**src/rtl/k16_front_panel.sv**
```systemverilog
// rtl/k16_front_panel.sv - K16 front-panel register responder; optional debounce via FRONT_PANEL_DEBOUNCE_EN
module k16_front_panel #(
    parameter logic [15:0] BASE            = 16'hFFF0,
    parameter int          DEBOUNCE_CYCLES = 50000
) (
    input  logic        clk,
    input  logic        reset,
    input  logic [15:0] address,
    input  logic [15:0] data_out,
    input  logic        write,
    output logic [15:0] rd_data,
    output logic        rd_hit,
    input  logic [15:0] sw_addr,
    input  logic [3:0]  sw_reg,
    input  logic [8:0]  btn,
    input  logic        btn_stop,
    output logic        stop,
    output logic [15:0] addr_leds,
    output logic [15:0] data_leds
);

    // K16 command codes: NONE, then one code per button in btn bit order
    localparam logic [15:0] CMD_NONE = 16'd0;

    localparam logic [2:0] OFF_ADDR_SW  = 3'd0;
    localparam logic [2:0] OFF_CTRL_SW  = 3'd1;
    localparam logic [2:0] OFF_ADDR_LED = 3'd2;
    localparam logic [2:0] OFF_DATA_LED = 3'd3;
    localparam logic [2:0] OFF_REG_SW   = 3'd4;

    // raw panel inputs packed as {btn_stop, btn, sw_reg, sw_addr}
    logic [29:0] sync1_q, sync1_d;
    logic [29:0] sync2_q, sync2_d;

    logic [15:0] sync_sw_addr;
    logic [3:0]  sync_sw_reg;
    logic [9:0]  sync_btn;
    logic [9:0]  deb_btn;

    logic        stop_q, stop_d;
    logic        stop_prev_q, stop_prev_d;
    logic [15:0] addr_leds_q, addr_leds_d;
    logic [15:0] data_leds_q, data_leds_d;
    logic [15:0] rd_data_q, rd_data_d;
    logic        rd_hit_q, rd_hit_d;

    logic [15:0] offset;
    logic        hit;
    logic [15:0] ctrl_code;

    // two-stage synchronizer next state for every asynchronous panel input
    always_comb begin
        sync1_d = {btn_stop, btn, sw_reg, sw_addr};
        sync2_d = sync1_q;
    end

    // two-stage synchronizer flops
    always_ff @(posedge clk or negedge reset) begin
        if (!reset) begin
            sync1_q <= '0;
            sync2_q <= '0;
        end else begin
            sync1_q <= sync1_d;
            sync2_q <= sync2_d;
        end
    end

    assign sync_sw_addr = sync2_q[15:0];
    assign sync_sw_reg  = sync2_q[19:16];
    assign sync_btn     = sync2_q[29:20];

`ifdef FRONT_PANEL_DEBOUNCE_EN
    localparam int TICK_W = $clog2(DEBOUNCE_CYCLES);
    localparam logic [TICK_W-1:0] TICK_LAST = TICK_W'(DEBOUNCE_CYCLES - 1);

    logic [TICK_W-1:0] tick_cnt_q, tick_cnt_d;
    logic [9:0]        sample_q, sample_d;
    logic [9:0]        deb_q, deb_d;
    logic              tick;
    logic [9:0]        agree;

    // free-running tick; a button bit only moves when two consecutive tick samples agree
    always_comb begin
        tick       = (tick_cnt_q == TICK_LAST);
        tick_cnt_d = tick ? '0 : tick_cnt_q + TICK_W'(1);
        agree      = ~(sync_btn ^ sample_q);
        sample_d   = sample_q;
        deb_d      = deb_q;
        if (tick) begin
            sample_d = sync_btn;
            deb_d    = (agree & sync_btn) | (~agree & deb_q);
        end
    end

    // debounce state flops
    always_ff @(posedge clk or negedge reset) begin
        if (!reset) begin
            tick_cnt_q <= '0;
            sample_q   <= '0;
            deb_q      <= '0;
        end else begin
            tick_cnt_q <= tick_cnt_d;
            sample_q   <= sample_d;
            deb_q      <= deb_d;
        end
    end

    assign deb_btn = deb_q;
`else
    logic unused_debounce_cycles;

    assign deb_btn                = sync_btn;
    assign unused_debounce_cycles = ^DEBOUNCE_CYCLES;
`endif

    // lowest-index pressed button selects the command code
    always_comb begin
        ctrl_code = CMD_NONE;
        for (int i = 8; i >= 0; i--) begin
            if (deb_btn[i]) begin
                ctrl_code = 16'(i + 1);
            end
        end
    end

    // stop pulse on the debounced rising edge of the STOP button
    always_comb begin
        stop_prev_d = deb_btn[9];
        stop_d      = deb_btn[9] & ~stop_prev_q;
    end

    // register window decode, LED writes and one-cycle read path
    always_comb begin
        offset      = address - BASE;
        hit         = (offset < 16'd5);
        addr_leds_d = addr_leds_q;
        data_leds_d = data_leds_q;
        rd_hit_d    = hit;
        rd_data_d   = 16'd0;
        if (write && hit && offset[2:0] == OFF_ADDR_LED) begin
            addr_leds_d = data_out;
        end
        if (write && hit && offset[2:0] == OFF_DATA_LED) begin
            data_leds_d = data_out;
        end
        if (hit) begin
            case (offset[2:0])
                OFF_ADDR_SW:  rd_data_d = sync_sw_addr;
                OFF_CTRL_SW:  rd_data_d = ctrl_code;
                OFF_ADDR_LED: rd_data_d = addr_leds_q;
                OFF_DATA_LED: rd_data_d = data_leds_q;
                OFF_REG_SW:   rd_data_d = {12'd0, sync_sw_reg};
                default:      rd_data_d = 16'd0;
            endcase
        end
    end

    // bus-facing and stop flops
    always_ff @(posedge clk or negedge reset) begin
        if (!reset) begin
            stop_q      <= 1'b0;
            stop_prev_q <= 1'b0;
            addr_leds_q <= '0;
            data_leds_q <= '0;
            rd_data_q   <= '0;
            rd_hit_q    <= 1'b0;
        end else begin
            stop_q      <= stop_d;
            stop_prev_q <= stop_prev_d;
            addr_leds_q <= addr_leds_d;
            data_leds_q <= data_leds_d;
            rd_data_q   <= rd_data_d;
            rd_hit_q    <= rd_hit_d;
        end
    end

    assign stop      = stop_q;
    assign addr_leds = addr_leds_q;
    assign data_leds = data_leds_q;
    assign rd_data   = rd_data_q;
    assign rd_hit    = rd_hit_q;

endmodule

```
**config.mk**
```make
export PLATFORM = asap7
export DESIGN_NAME = k16_front_panel
export DESIGN_NICKNAME = d
export VERILOG_FILES = /design/src/rtl/k16_front_panel.sv
export SDC_FILE = /design/constraint.sdc
export NUM_CORES = 1
export LEC_CHECK = 0
export ABC_AREA = 1
export BUFFER_PORTS_ARGS = -buffer_cell BUFx2_ASAP7_75t_R
export CAP_MARGIN = 20
export CORE_MARGIN = 1
export CORE_UTILIZATION = 45
export CORNER = TC
export DETAILED_ROUTE_END_ITERATION = 10
export MAX_ROUTING_LAYER = M5
export PLACE_DENSITY = 0.76
export RECOVER_POWER = 25
export REMOVE_ABC_BUFFERS = 1
export SKIP_CTS_REPAIR_TIMING = 1
export SYNTH_ARGS = -nofsm -noshare
export SYNTH_HDL_FRONTEND = slang
export SYNTH_SLANG_ARGS = --single-unit
```
**constraint.sdc**
```tcl
# times in ps, capacitances in fF
create_clock -name clk -period 250 [get_ports clk]
set_input_delay 75 -clock clk [delete_from_list [all_inputs] [get_ports clk]]
set_output_delay 75 -clock clk [all_outputs]
set_load 10 [all_outputs]
```
# --- Word level (Yosys, flattened, before mapping) ---
# Cells that the tools add are included.
totals:
  wordCells: 31
  regBits: 111
op_classes:
  order_cmp: 1
  n_addsub: 1
  bitwise: 2
  n_reduce_logical: 4
  muxes: 11
  n_eq_ne: 4
op_table:
  columns: ["cell", "count"]
  rows:
  - ["16-bit 2-to-1 mux", 7]
  - ["16-bit case mux with 5 select lines", 1]
  - ["16-bit by 3-bit < comparator with 1-bit output, second input constant", 1]
  - ["16-bit subtractor, second input constant", 1]
  - ["4-bit 2-to-1 mux", 3]
  - ["3-bit by 2-bit == test with 1-bit output, second input constant", 2]
  - ["3-bit by 1-bit == test with 1-bit output, second input constant", 1]
  - ["3-bit == test, second input constant", 1]
  - ["1-bit logical AND", 3]
  - ["3-bit logical NOT", 1]
  - ["1-bit bitwise AND", 1]
  - ["1-bit NOT", 1]

# --- Longest topological paths before layout ---
# Gate-level depths: netlist (run 1).
logic_depth:
  ltp_word: 11
  mapped_depth: 8
  ltp_nobuf: 7

# --- Worst setup path before layout (run 1) ---
# Ideal clock, no wire load.
synth_path:
  path_kind: "in2reg"
  from: "input port address[0]"
  to: "register addr_leds_q[10] (netlist: addr_leds[10])"
  slack_ps: -19.2
  arrival_time_ps: 244.2
  required_ps: 224.9
  stages: 8
  setup_time_ps: 25.1
  cell_sequence: "BUFx3 OAI21x1 NAND3x2 NOR2x2 NAND2x2 BUFx6f OAI21x1 NAND2x2"
synth_between:
  elab_chain_len: 4
synth_lines:
  columns: ["item", "line", "text"]
  rows:
  - ["from (decl)", "8", "input logic [15:0] address,"]
  - ["16-bit subtractor *", "134", "offset = address - BASE;"]
  - ["16-bit by 3-bit < comparator with 1-bit output", "135", "hit = (offset < 16'd5);"]
  - ["1-bit logical AND", "140", "if (write && hit && offset[2:0] == OFF_ADDR_LED) begin"]
  - ["1-bit logical AND *", "140", null]
  - ["to (signal assigned)", "170", "addr_leds_q <= addr_leds_d;"]
  - ["to (decl)", "42", "logic [15:0] addr_leds_q, addr_leds_d;"]
# Mark *: on every way between the ends. The rest lies on a longest branch, timed or not.
# A chain may end at the register's enable or synchronous reset.

# --- Final worst setup path (run 1) ---
layout_path:
  from: "register data_leds_q[2] (netlist: data_leds[2])"
  to: "output port data_leds[2]"
layout_rtl:
  columns: ["item", "line", "text"]
  rows:
  - ["from (decl)", "43", "logic [15:0] data_leds_q, data_leds_d;"]
  - ["from (signal assigned)", "171", "data_leds_q <= data_leds_d;"]
  - ["to (decl)", "19", "output logic [15:0] data_leds"]
# No word-level cell between the ends.

==> summary.md, run 1 <==
| Metric | Value |
|---|---|
| Register bit total from synthesis | 111 |
| Global route overflow | 0 |
| Final worst slack | -3.59 ps |
| Crit path DAT | 179 ps |
| Worst R2R Start | sync2_q[23] |
| Status | finished with violations |
| CP endpoint | data_leds[2] |
| Hold crit path type | in -> reg |
| Syn. warnings | 1 |
| # setup viols final | 11 |
| Rows | 46 |
| Clk slew on worst S/H paths | 31 ps |
| Power Density | 7430 nW/µm² |
| Area growth syn-to-layout | 40.6% |
| Reg area | 42.1 µm² |
| IO Port Bufs | 114 |
| Final #Nets | 794 |
| GPL Wtd Cong | 0.584 |
| RSZ-0062 raised after global routing | yes |
| Multi-input gate area | 23.1 µm² |
| Tmin final | 254 ps |
| Clock sink count | 111 |
| Cts bufs inserted | 9 |
| Root Driver | BUFx4 |
| Antenna cell count | 0 |
| Adder-Cell Fraction of Synth Area | 0 |
| Max Root-Sink Buffers | 2 |
| Commonest cells after routing, fill and taps aside | 111 x DFFASRHQNx1, 111 x TIEHIx1, 95 x BUFx2, 67 x BUFx6f, 65 x INVx1 |
| Cell count after synthesis | 418 |
| Peak VDD IR | 2.54 mV |
| TritonCTS clock tree | done |
| Pre-antenna DRT Iters | 4 |
| Fillers | 701 |
| Detailed-placement wirelength estimate | 1.07 mm |
| Slew headroom | 0.440 |
| WP data required | 175 ps |
| Syn avg cell area | 0.172 µm² |
| TNS Setup | -12.2 ps |
| Via density | 5.83 |
| Post-DRT Antenna Nets | 0 |
| # DRC | 0 |
| Setup crit end kind | output port |
| Die Span X | 14.6 µm |
| Die Height | 14.6 µm |
| Pin count of the biggest net entering global routing | 43 |
| Max Fclk | 3940 MHz |
| FF-to-FF setup slack | 66 ps |
| Pin slew with the least headroom to its limit | 179 ps |
| 1st-iter DRT viols | 112 |
| Slew Limit Fails | 0 |
| Startpoint Class | flop |
| Worst r2r path cells | 5 |
| Final hold vios | 0 |
| Leakage power | 88.7 nW |
| Core ar. | 156 µm² |
| Via count | 4,814 |
| Routed WL per cell | 1.77 µm |
| Post-synthesis xor/xnor area fraction | 0 |
| Max Cap Viol | 0 |
| Vias in the first global route | 4,434 |
| Violations in the final reports | negative setup slack |
| Compound-Gate Fraction of Synth Area | 0.121 |
| Post-synthesis simple-gate area fraction | 0.202 |
| Die area | 214 µm² |
| Mapped cell area | 71.7 µm² |
| Worst-path maximum fanout | 2 |
| Final worst path period share | 1.01 |
| Seq/Total Area, Yosys | 0.586 |
| Crit path from | data_leds[2] |
| Total power | 0.750 mW |
| Maximum level of the CTS H-tree | 3 |
| Share of post-route cells with drive strength above 1 | 0.425 |
| First-pass GRT wire length | 2.16 mm |
| Yosys cell types | 27 |
| Main combinational cell family by area after synthesis | simple AND/OR/NAND/NOR gates |
| Critical path type | reg -> out |
| Gr usage total | 0.106 |
| Clock skew after layout | 5.08 ps |
| Total Wirelength | 1.47 mm |
| I/O pin count | 115 |
| Fin Hold WS | 7.39 ps |
| Initial Util | 0.459 |
| Reg2reg end | rd_data[3] |
| Worst-Skew Late Latency | 67 ps |
-- routing by layer --
layer,up-vias,wire length (µm),GRT usage
M2,2623,453,0.170
M6,0,0,-
M1,1789,-,-
M5,0,85,0.0427
M3,331,760,0.165
M7,-,0,-
M4,71,165,0.0236
-- state kept, by name (all words and copies together), names as in the netlist --
register     flops
stop             1
data_leds       16
stop_prev_q      1
sync2_q         30
rd_hit           1
addr_leds       16
rd_data         16
sync1_q         30
-- cell usage after synthesis, drive strengths merged --
cell       instances  area, µm²
OAI21             35       4.08
NAND2             42       5.48
AND2               6      0.525
INV               99       4.55
AND4               1      0.102
AOI22              3      0.437
OA21              12       1.22
BUF               20       1.94
AO22              10       1.31
OAI22              1      0.146
AO21               6      0.525
OR3                1     0.0875
TIEHI              1     0.0437
AND3               9      0.787
NAND3             33       5.42
NOR2              15       1.37
AOI21              8      0.933
DFFASRHQN        111       42.1
NOR3               1      0.292
OR4                4      0.408
-- cell type report --
| type | count | share of cell area |
|---|---|---|
| Multi-Input combinational cell | 187 | 0.229 |
| Inverter | 99 | 0.0479 |
| Timing Repair Buffer | 210 | 0.211 |
| Sequential cell | 111 | 0.417 |
| Tap cell | 92 | 0.0266 |
| Clock inverter | 3 | 0.00492 |
| Clock buffer | 13 | 0.0150 |
| Tie cell | 111 | 0.0481 |
-- how the worst min path moves through the flow --
stage,startpoint,end,cells past startpoint
2_1_floorplan,sync1_q[0],sync2_q[0],1
3_3_place_gp,sync1_q[10],sync2_q[10],1
3_5_place_dp,sync1_q[7],sync2_q[7],1
4_1_cts,reset,sync1_q[6],1
5_1_grt,sw_reg[0],sync1_q[16],1
6_report,sw_reg[0],sync1_q[16],1
-- cell families after synthesis --
kind of cell	Yosys count
other cells	1
flops	111
buf+inv	119
simple gates	112
compound gates	75
-- report_power, final --
| group | internal (mW) | switching, mW |
|---|---|---|
| registers | 0.366 | 0.00630 |
| clock network | 0.116 | 0.170 |
| logic | 0.0345 | 0.0565 |
| total | 0.517 | 0.233 |
-- worst max-delay path: stages (launching register included) --
cell,delay [ps]
DFFASRHQNx1,70
INVx2,16
BUFx6f,24
-- metrics by stage --
step	cell area (µm²)	utilization	worst slack [ps]	cells
floorplan	74.6	-	-165	508
global placement	90.1	0.576	-22.2	748
detailed placement	90.1	0.576	-26.1	748
CTS	92.1	0.589	-29.6	764
global route	101	0.645	-12.0	826
finish	101	0.645	-3.59	826
Note: power is estimated with default switching activity, not from simulation.
==> run 2, diff against run 1 <==
--- a/config.mk
+++ b/config.mk
@@ -5,15 +5,14 @@
 export SDC_FILE = /design/constraint.sdc
 export NUM_CORES = 1
 export LEC_CHECK = 0
-export ABC_AREA = 1
-export BUFFER_PORTS_ARGS = -buffer_cell BUFx2_ASAP7_75t_R
 export CAP_MARGIN = 20
 export CORE_MARGIN = 1
 export CORE_UTILIZATION = 45
 export CORNER = TC
 export DETAILED_ROUTE_END_ITERATION = 10
+export DONT_BUFFER_PORTS = 1
 export MAX_ROUTING_LAYER = M5
-export PLACE_DENSITY = 0.76
+export PLACE_DENSITY = 0.69
 export RECOVER_POWER = 25
 export REMOVE_ABC_BUFFERS = 1
 export SKIP_CTS_REPAIR_TIMING = 1
==> run 2 against run 1 <==
Against the previous run: the flow finishes with violations (max-capacitance violations, max-slew violations, negative setup slack); maximum frequency hardly changed; combinational power is 30% lower; global-route usage is 0.79 points lower; non-clock buffer count is 122 lower; clock skew is 0.65 ps lower; via count is 19% lower; clock power is 4% higher; synthesized cell count is 8.9% lower; cell count is 19% lower; clock-buffer cell count is 2 higher; routed wire length is 17% lower; critical path type unchanged; largest cell class unchanged.
==> summary.md, run 2 <==
| Metric | Value |
|---|---|
| Top cell type's share of synthesized area | 0.659 |
| Leakage power | 60.3 nW |
| Async set-reset flop share out of synthesis | 1.00 |
| Pre-antenna DRT Iters | 4 |
| Hold crit path type | in -> reg |
| Setup crit end kind | output port |
| Peak VDD IR | 4.03 mV |
| Crit path cell chain | INVx3 |
| Status | finished with violations |
| Core ar. | 138 µm² |
| Area growth syn-to-layout | 25.4% |
| Mapped cell area | 63.9 µm² |
| Tmin final | 254 ps |
| Share of post-route cells with drive strength above 1 | 0.417 |
| Root Driver | BUFx4 |
| Switching share of power | 0.275 |
| Crit path DAT | 179 ps |
| Biggest regs | sync1_q (30), sync2_q (30) |
| TritonCTS clock tree | done |
| WP data required | 175 ps |
| Levels on crit path | 1 |
| Via count | 3,908 |
| Critical path type | reg -> out |
| Post-DP Area | 71.0 µm² |
| Dpl ws | -30.1 ps |
| I/O pin count | 115 |
| # setup viols final | 8 |
| Antenna cell count | 0 |
| Final worst slack | -3.69 ps |
| Fin Hold WS | 4.85 ps |
| Rows | 43 |
| Routed WL per cell | 1.82 µm |
| Clock sink count | 111 |
| Syn. warnings | 1 |
| Power Density | 9460 nW/µm² |
| Count leader, synth | DFFASRHQNx1 |
| Commonest cells post-synth | 111 x DFFASRHQNx1, 92 x INVx1, 44 x AND2x2 |
| Commonest cells after routing, fill and taps aside | 111 x DFFASRHQNx1, 111 x TIEHIx1, 56 x BUFx2, 44 x AND2x2, 42 x INVx1 |
| Total Wirelength | 1.21 mm |
| GPL Wtd Cong | 0.597 |
| Initial Util | 0.463 |
| Yosys cell types | 29 |
| Area leader, netlist | DFFASRHQNx1 |
| Via density | 5.86 |
| Max Fclk | 3940 MHz |
| Die area | 194 µm² |
| Clock skew after layout | 4.43 ps |
| Worst r2r path cells | 5 |
| Seq/Total Area, Yosys | 0.659 |
| DRT M2 WL | 407 µm |
| Worst-path maximum fanout | 3 |
| Clock share of power | 0.392 |
| Die Span X | 13.9 µm |
| Clk slew on worst S/H paths | 30 ps |
| Vias in the first global route | 3,493 |
| Post-DRT Antenna Nets | 0 |
| Final #Nets | 641 |
| RSZ-0062 raised after global routing | yes |
| Power share of the combinational group | 0.084 |
| 1st-iter DRT viols | 86 |
| Register bit total from synthesis | 111 |
| Slowest stage delay, CP | 78 ps |
| Pin slew with the least headroom to its limit | 485 ps |
| DP Cell Count | 573 |
| M4 wire len | 135 µm |
| Worst-Skew Late Latency | 67 ps |
| Fin area | 80.1 µm² |
| Switch Pwr | 0.208 mW |
| Max Root-Sink Buffers | 2 |
| WP buf/inv | 1 |
| Slowest CP cell | DFFASRHQNx1 |
| M3 routed WL | 577 µm |
| # DRC | 0 |
| First-pass GRT wire length | 1.78 mm |
| Pint | 0.550 mW |
| Global route overflow | 0 |
| IO Port Bufs | 0 |
| Max Cap Viol | 1 |
| Detailed-placement wirelength estimate | 853 µm |
| Hold path depth | 1 |
| Slew Limit Fails | 112 |
| Final hold vios | 0 |
| Pin count of the biggest net entering global routing | 112 |
| Non-filler instance count after layout | 667 |
| Violations in the final reports | max-capacitance violations, max-slew violations, negative setup slack |
| Startpoint Class | flop |
| Slew headroom | -0.514 |
| Maximum level of the CTS H-tree | 3 |
| Leading post-synthesis cells by cell area | DFFASRHQNx1 66%, INVx1 6.3%, AND2x2 6.0% |
| Gr usage total | 0.0982 |
| Final worst path period share | 1.01 |
| Sequential share of power | 0.524 |
| Fillers | 699 |
| Die Height | 13.9 µm |
| Cell count after synthesis | 381 |
| Most used DFF post-synth | DFFASRHQNx1 |
| Top Family by Delay on Critical Path | flip-flops |
| Syn avg cell area | 0.168 µm² |
| Cts bufs inserted | 9 |
## run 2: cell type report
class                   instances  area [µm²]  share of cell area
clock buffers                  15        1.82              0.0227
inverters                      93        5.32              0.0664
multi-input cells             162        16.3               0.203
tie cells                     111        4.86              0.0606
repair buffers                 88        7.20              0.0899
clock inverters                 1      0.0875             0.00109
flip-flops and latches        111        42.1               0.525
well taps                      86        2.51              0.0313
## run 2: cells by family after synthesis
family,after synthesis,synth area share
flops,111,0.659
simple gates,88,0.130
other cells,1,0.000685
buf+inv,107,0.0860
compound gates,74,0.125
## run 2: worst paths after layout
check,start,to,slack [ps]
min in group asynchronous,reset,sync1_q[4],105
max in group asynchronous,reset,sync2_q[21],49
min,sw_addr[8],sync1_q[8],5
max,addr_leds[1],addr_leds[1],-4
min reg2reg,sync1_q[26],sync2_q[26],41
max reg2reg,addr_leds[2],rd_data[2],43
## run 2: through the flow
step | TNS [ps] | power [mW] | util
3_3_place_gp | -740 | 0.447 | 0.515
2_1_floorplan | -1199 | 0.443 | -
3_5_place_dp | -799 | 0.447 | 0.515
4_1_cts | -827 | 0.735 | 0.529
6_report | -11.9 | 0.758 | 0.581
5_1_grt | -176 | 0.781 | 0.581
## run 2: power groups by stage
stage,registers (mW),clock network (mW),logic (mW)
after floorplan,0.408,0,0.0348
after global placement,0.408,0,0.0383
after detailed placement,0.409,0,0.0388
after CTS,0.396,0.300,0.0389
after global routing,0.398,0.315,0.0681
final,0.397,0.297,0.0636
## run 2: routing by layer
layer,part of all wire,global-route usage,vias up
M7,0,-,-
M6,0,-,0
M5,0.077,0.0524,0
M4,0.11,0.0339,74
M3,0.48,0.139,259
M2,0.34,0.151,2133
M1,-,-,1442
==> run 3, diff against run 2 <==
--- a/config.mk
+++ b/config.mk
@@ -6,12 +6,12 @@
 export NUM_CORES = 1
 export LEC_CHECK = 0
 export CAP_MARGIN = 20
+export CORE_ASPECT_RATIO = 0.6
 export CORE_MARGIN = 1
 export CORE_UTILIZATION = 45
 export CORNER = TC
 export DETAILED_ROUTE_END_ITERATION = 10
 export DONT_BUFFER_PORTS = 1
-export MAX_ROUTING_LAYER = M5
 export PLACE_DENSITY = 0.69
 export RECOVER_POWER = 25
 export REMOVE_ABC_BUFFERS = 1
==> run 3 against run 2 <==
Against the previous run: the run still ends with max-capacitance violations, max-slew violations, negative setup slack unresolved; power decreased by 1.9%; die area increased by 0.80%; final area increased by 1.2%; global-route usage decreased by 2.0 points; worst setup slack got worse by 1.5 ps; critical path type unchanged.
==> summary.md, run 3 (synthesis results as in run 2) <==
| Metric | Value |
|---|---|
| Antenna cell count | 0 |
| Commonest cells after routing, fill and taps aside | 111 x DFFASRHQNx1, 111 x TIEHIx1, 63 x BUFx2, 44 x AND2x2, 42 x INVx1 |
| Final worst slack | -5.15 ps |
| Worst-path maximum fanout | 3 |
| Initial Util | 0.468 |
| Slew Limit Fails | 112 |
| GPL Wtd Cong | 0.555 |
| Worst-Skew Late Latency | 68 ps |
| I/O pin count | 115 |
| Violations in the final reports | max-capacitance violations, max-slew violations, negative setup slack |
| Via density | 6.18 |
| Final #Nets | 655 |
| Biggest regs | sync1_q (30), sync2_q (30) |
| RSZ-0062 raised after global routing | yes |
| Pin count of the biggest net entering global routing | 112 |
| Peak VDD IR | 3.83 mV |
| DP Cell Count | 555 |
| Routed WL per cell | 1.95 µm |
| Global route overflow | 0 |
| WP buf/inv | 1 |
| Die Height | 11.2 µm |
| Startpoint Class | flop |
| Critical path type | reg -> out |
| Hold crit path type | in -> reg |
| Clock skew after layout | 4.85 ps |
| Die area | 195 µm² |
| M3 routed WL | 599 µm |
| Status | finished with violations |
| Maximum level of the CTS H-tree | 3 |
| Final hold vios | 0 |
| Slew headroom | -0.794 |
| Crit path cell chain | INVx3 |
| First-pass GRT wire length | 1.83 mm |
| Detailed-placement wirelength estimate | 911 µm |
| Max Cap Viol | 1 |
| Fillers | 702 |
| TritonCTS clock tree | done |
| Max Fclk | 3920 MHz |
| # DRC | 0 |
| Pre-antenna DRT Iters | 4 |
| Fin area | 81.1 µm² |
| M4 wire len | 179 µm |
| Tmin final | 255 ps |
| WP data required | 175 ps |
| Worst R2R Start | addr_leds[2] |
| Area growth syn-to-layout | 27.0% |
| Start point of the worst hold path | data_out[0] |
| Max Root-Sink Buffers | 2 |
| DRT M2 WL | 442 µm |
| Root Driver | BUFx4 |
| # setup viols final | 14 |
| Slowest CP cell | DFFASRHQNx1 |
| Total Wirelength | 1.29 mm |
| Slowest stage delay, CP | 79 ps |
| IO Port Bufs | 0 |
| Via count | 4,082 |
| Non-filler instance count after layout | 661 |
| Post-DRT Antenna Nets | 0 |
| 1st-iter DRT viols | 85 |
| Share of post-route cells with drive strength above 1 | 0.430 |
| Setup crit end kind | output port |
| Clk slew on worst S/H paths | 34 ps |
| Die Span X | 17.4 µm |
| Power Density | 9170 nW/µm² |
| Gr usage total | 0.0778 |
| Pin slew with the least headroom to its limit | 574 ps |
| TNS Setup | -30.3 ps |
| Cts bufs inserted | 9 |
| Crit path DAT | 180 ps |
| Top Family by Delay on Critical Path | flip-flops |
| Rows | 33 |
| Clock sink count | 111 |
| Final worst path period share | 1.02 |
| Core ar. | 137 µm² |
| Vias in the first global route | 3,435 |
| Final core area utilization | 0.594 |
| Post-DP Area | 70.6 µm² |
| Crit path from | addr_leds[9] |
| Leakage power | 61.6 nW |
==> run 3: power by group <==
part           internal [mW]  switching [mW]  leakage, nW  total, mW
Sequential             0.391         0.00610         19.1      0.397
Combinational         0.0258          0.0415         40.5     0.0674
Clock                 0.0857           0.194         2.05      0.279
==> run 3: per-layer routing <==
layer | global-route usage | vias to the layer above | part of all wire
M1 | - | 1470 | -
M2 | 0.168 | 2248 | 0.34
M3 | 0.139 | 293 | 0.46
M4 | 0.0484 | 71 | 0.14
M5 | 0.0320 | 0 | 0.053
M6 | 0 | 0 | 0
M7 | 0 | - | 0
==> run 3: layout make-up <==
cell class,instances,area (µm²),share of cell area
tie cells,111,4.86,0.0599
inverters,93,5.37,0.0662
clock inverters,7,1.40,0.0173
clock buffers,9,0.919,0.0113
multi-input cells,162,16.3,0.201
repair buffers,102,8.30,0.102
flip-flops and latches,111,42.1,0.519
well taps,66,1.92,0.0237
==> run 3: stage by stage <==
| step | hold WS, ps | worst slack (ps) | power (mW) |
|---|---|---|---|
| after floorplan | 46.6 | -50.4 | 0.443 |
| after global placement | 46.7 | -29.1 | 0.448 |
| after detailed placement | 47.0 | -31.3 | 0.448 |
| after CTS | -25.8 | -29.8 | 0.718 |
| after global routing | -0.138 | -14.0 | 0.764 |
| final | 4.04 | -5.15 | 0.744 |
==> run 3: final timing paths <==
| check | to | slack, ps | cells past startpoint |
|---|---|---|---|
| min in group asynchronous | sync1_q[4] | 76 | 1 |
| setup / recovery | addr_leds[9] | -5 | 1 |
| hold reg to reg | sync2_q[13] | 41 | 1 |
| max in group asynchronous | sync1_q[17] | 20 | 1 |
| hold / removal | addr_leds[0] | 4 | 1 |
| setup reg to reg | rd_data[2] | 37 | 5 |
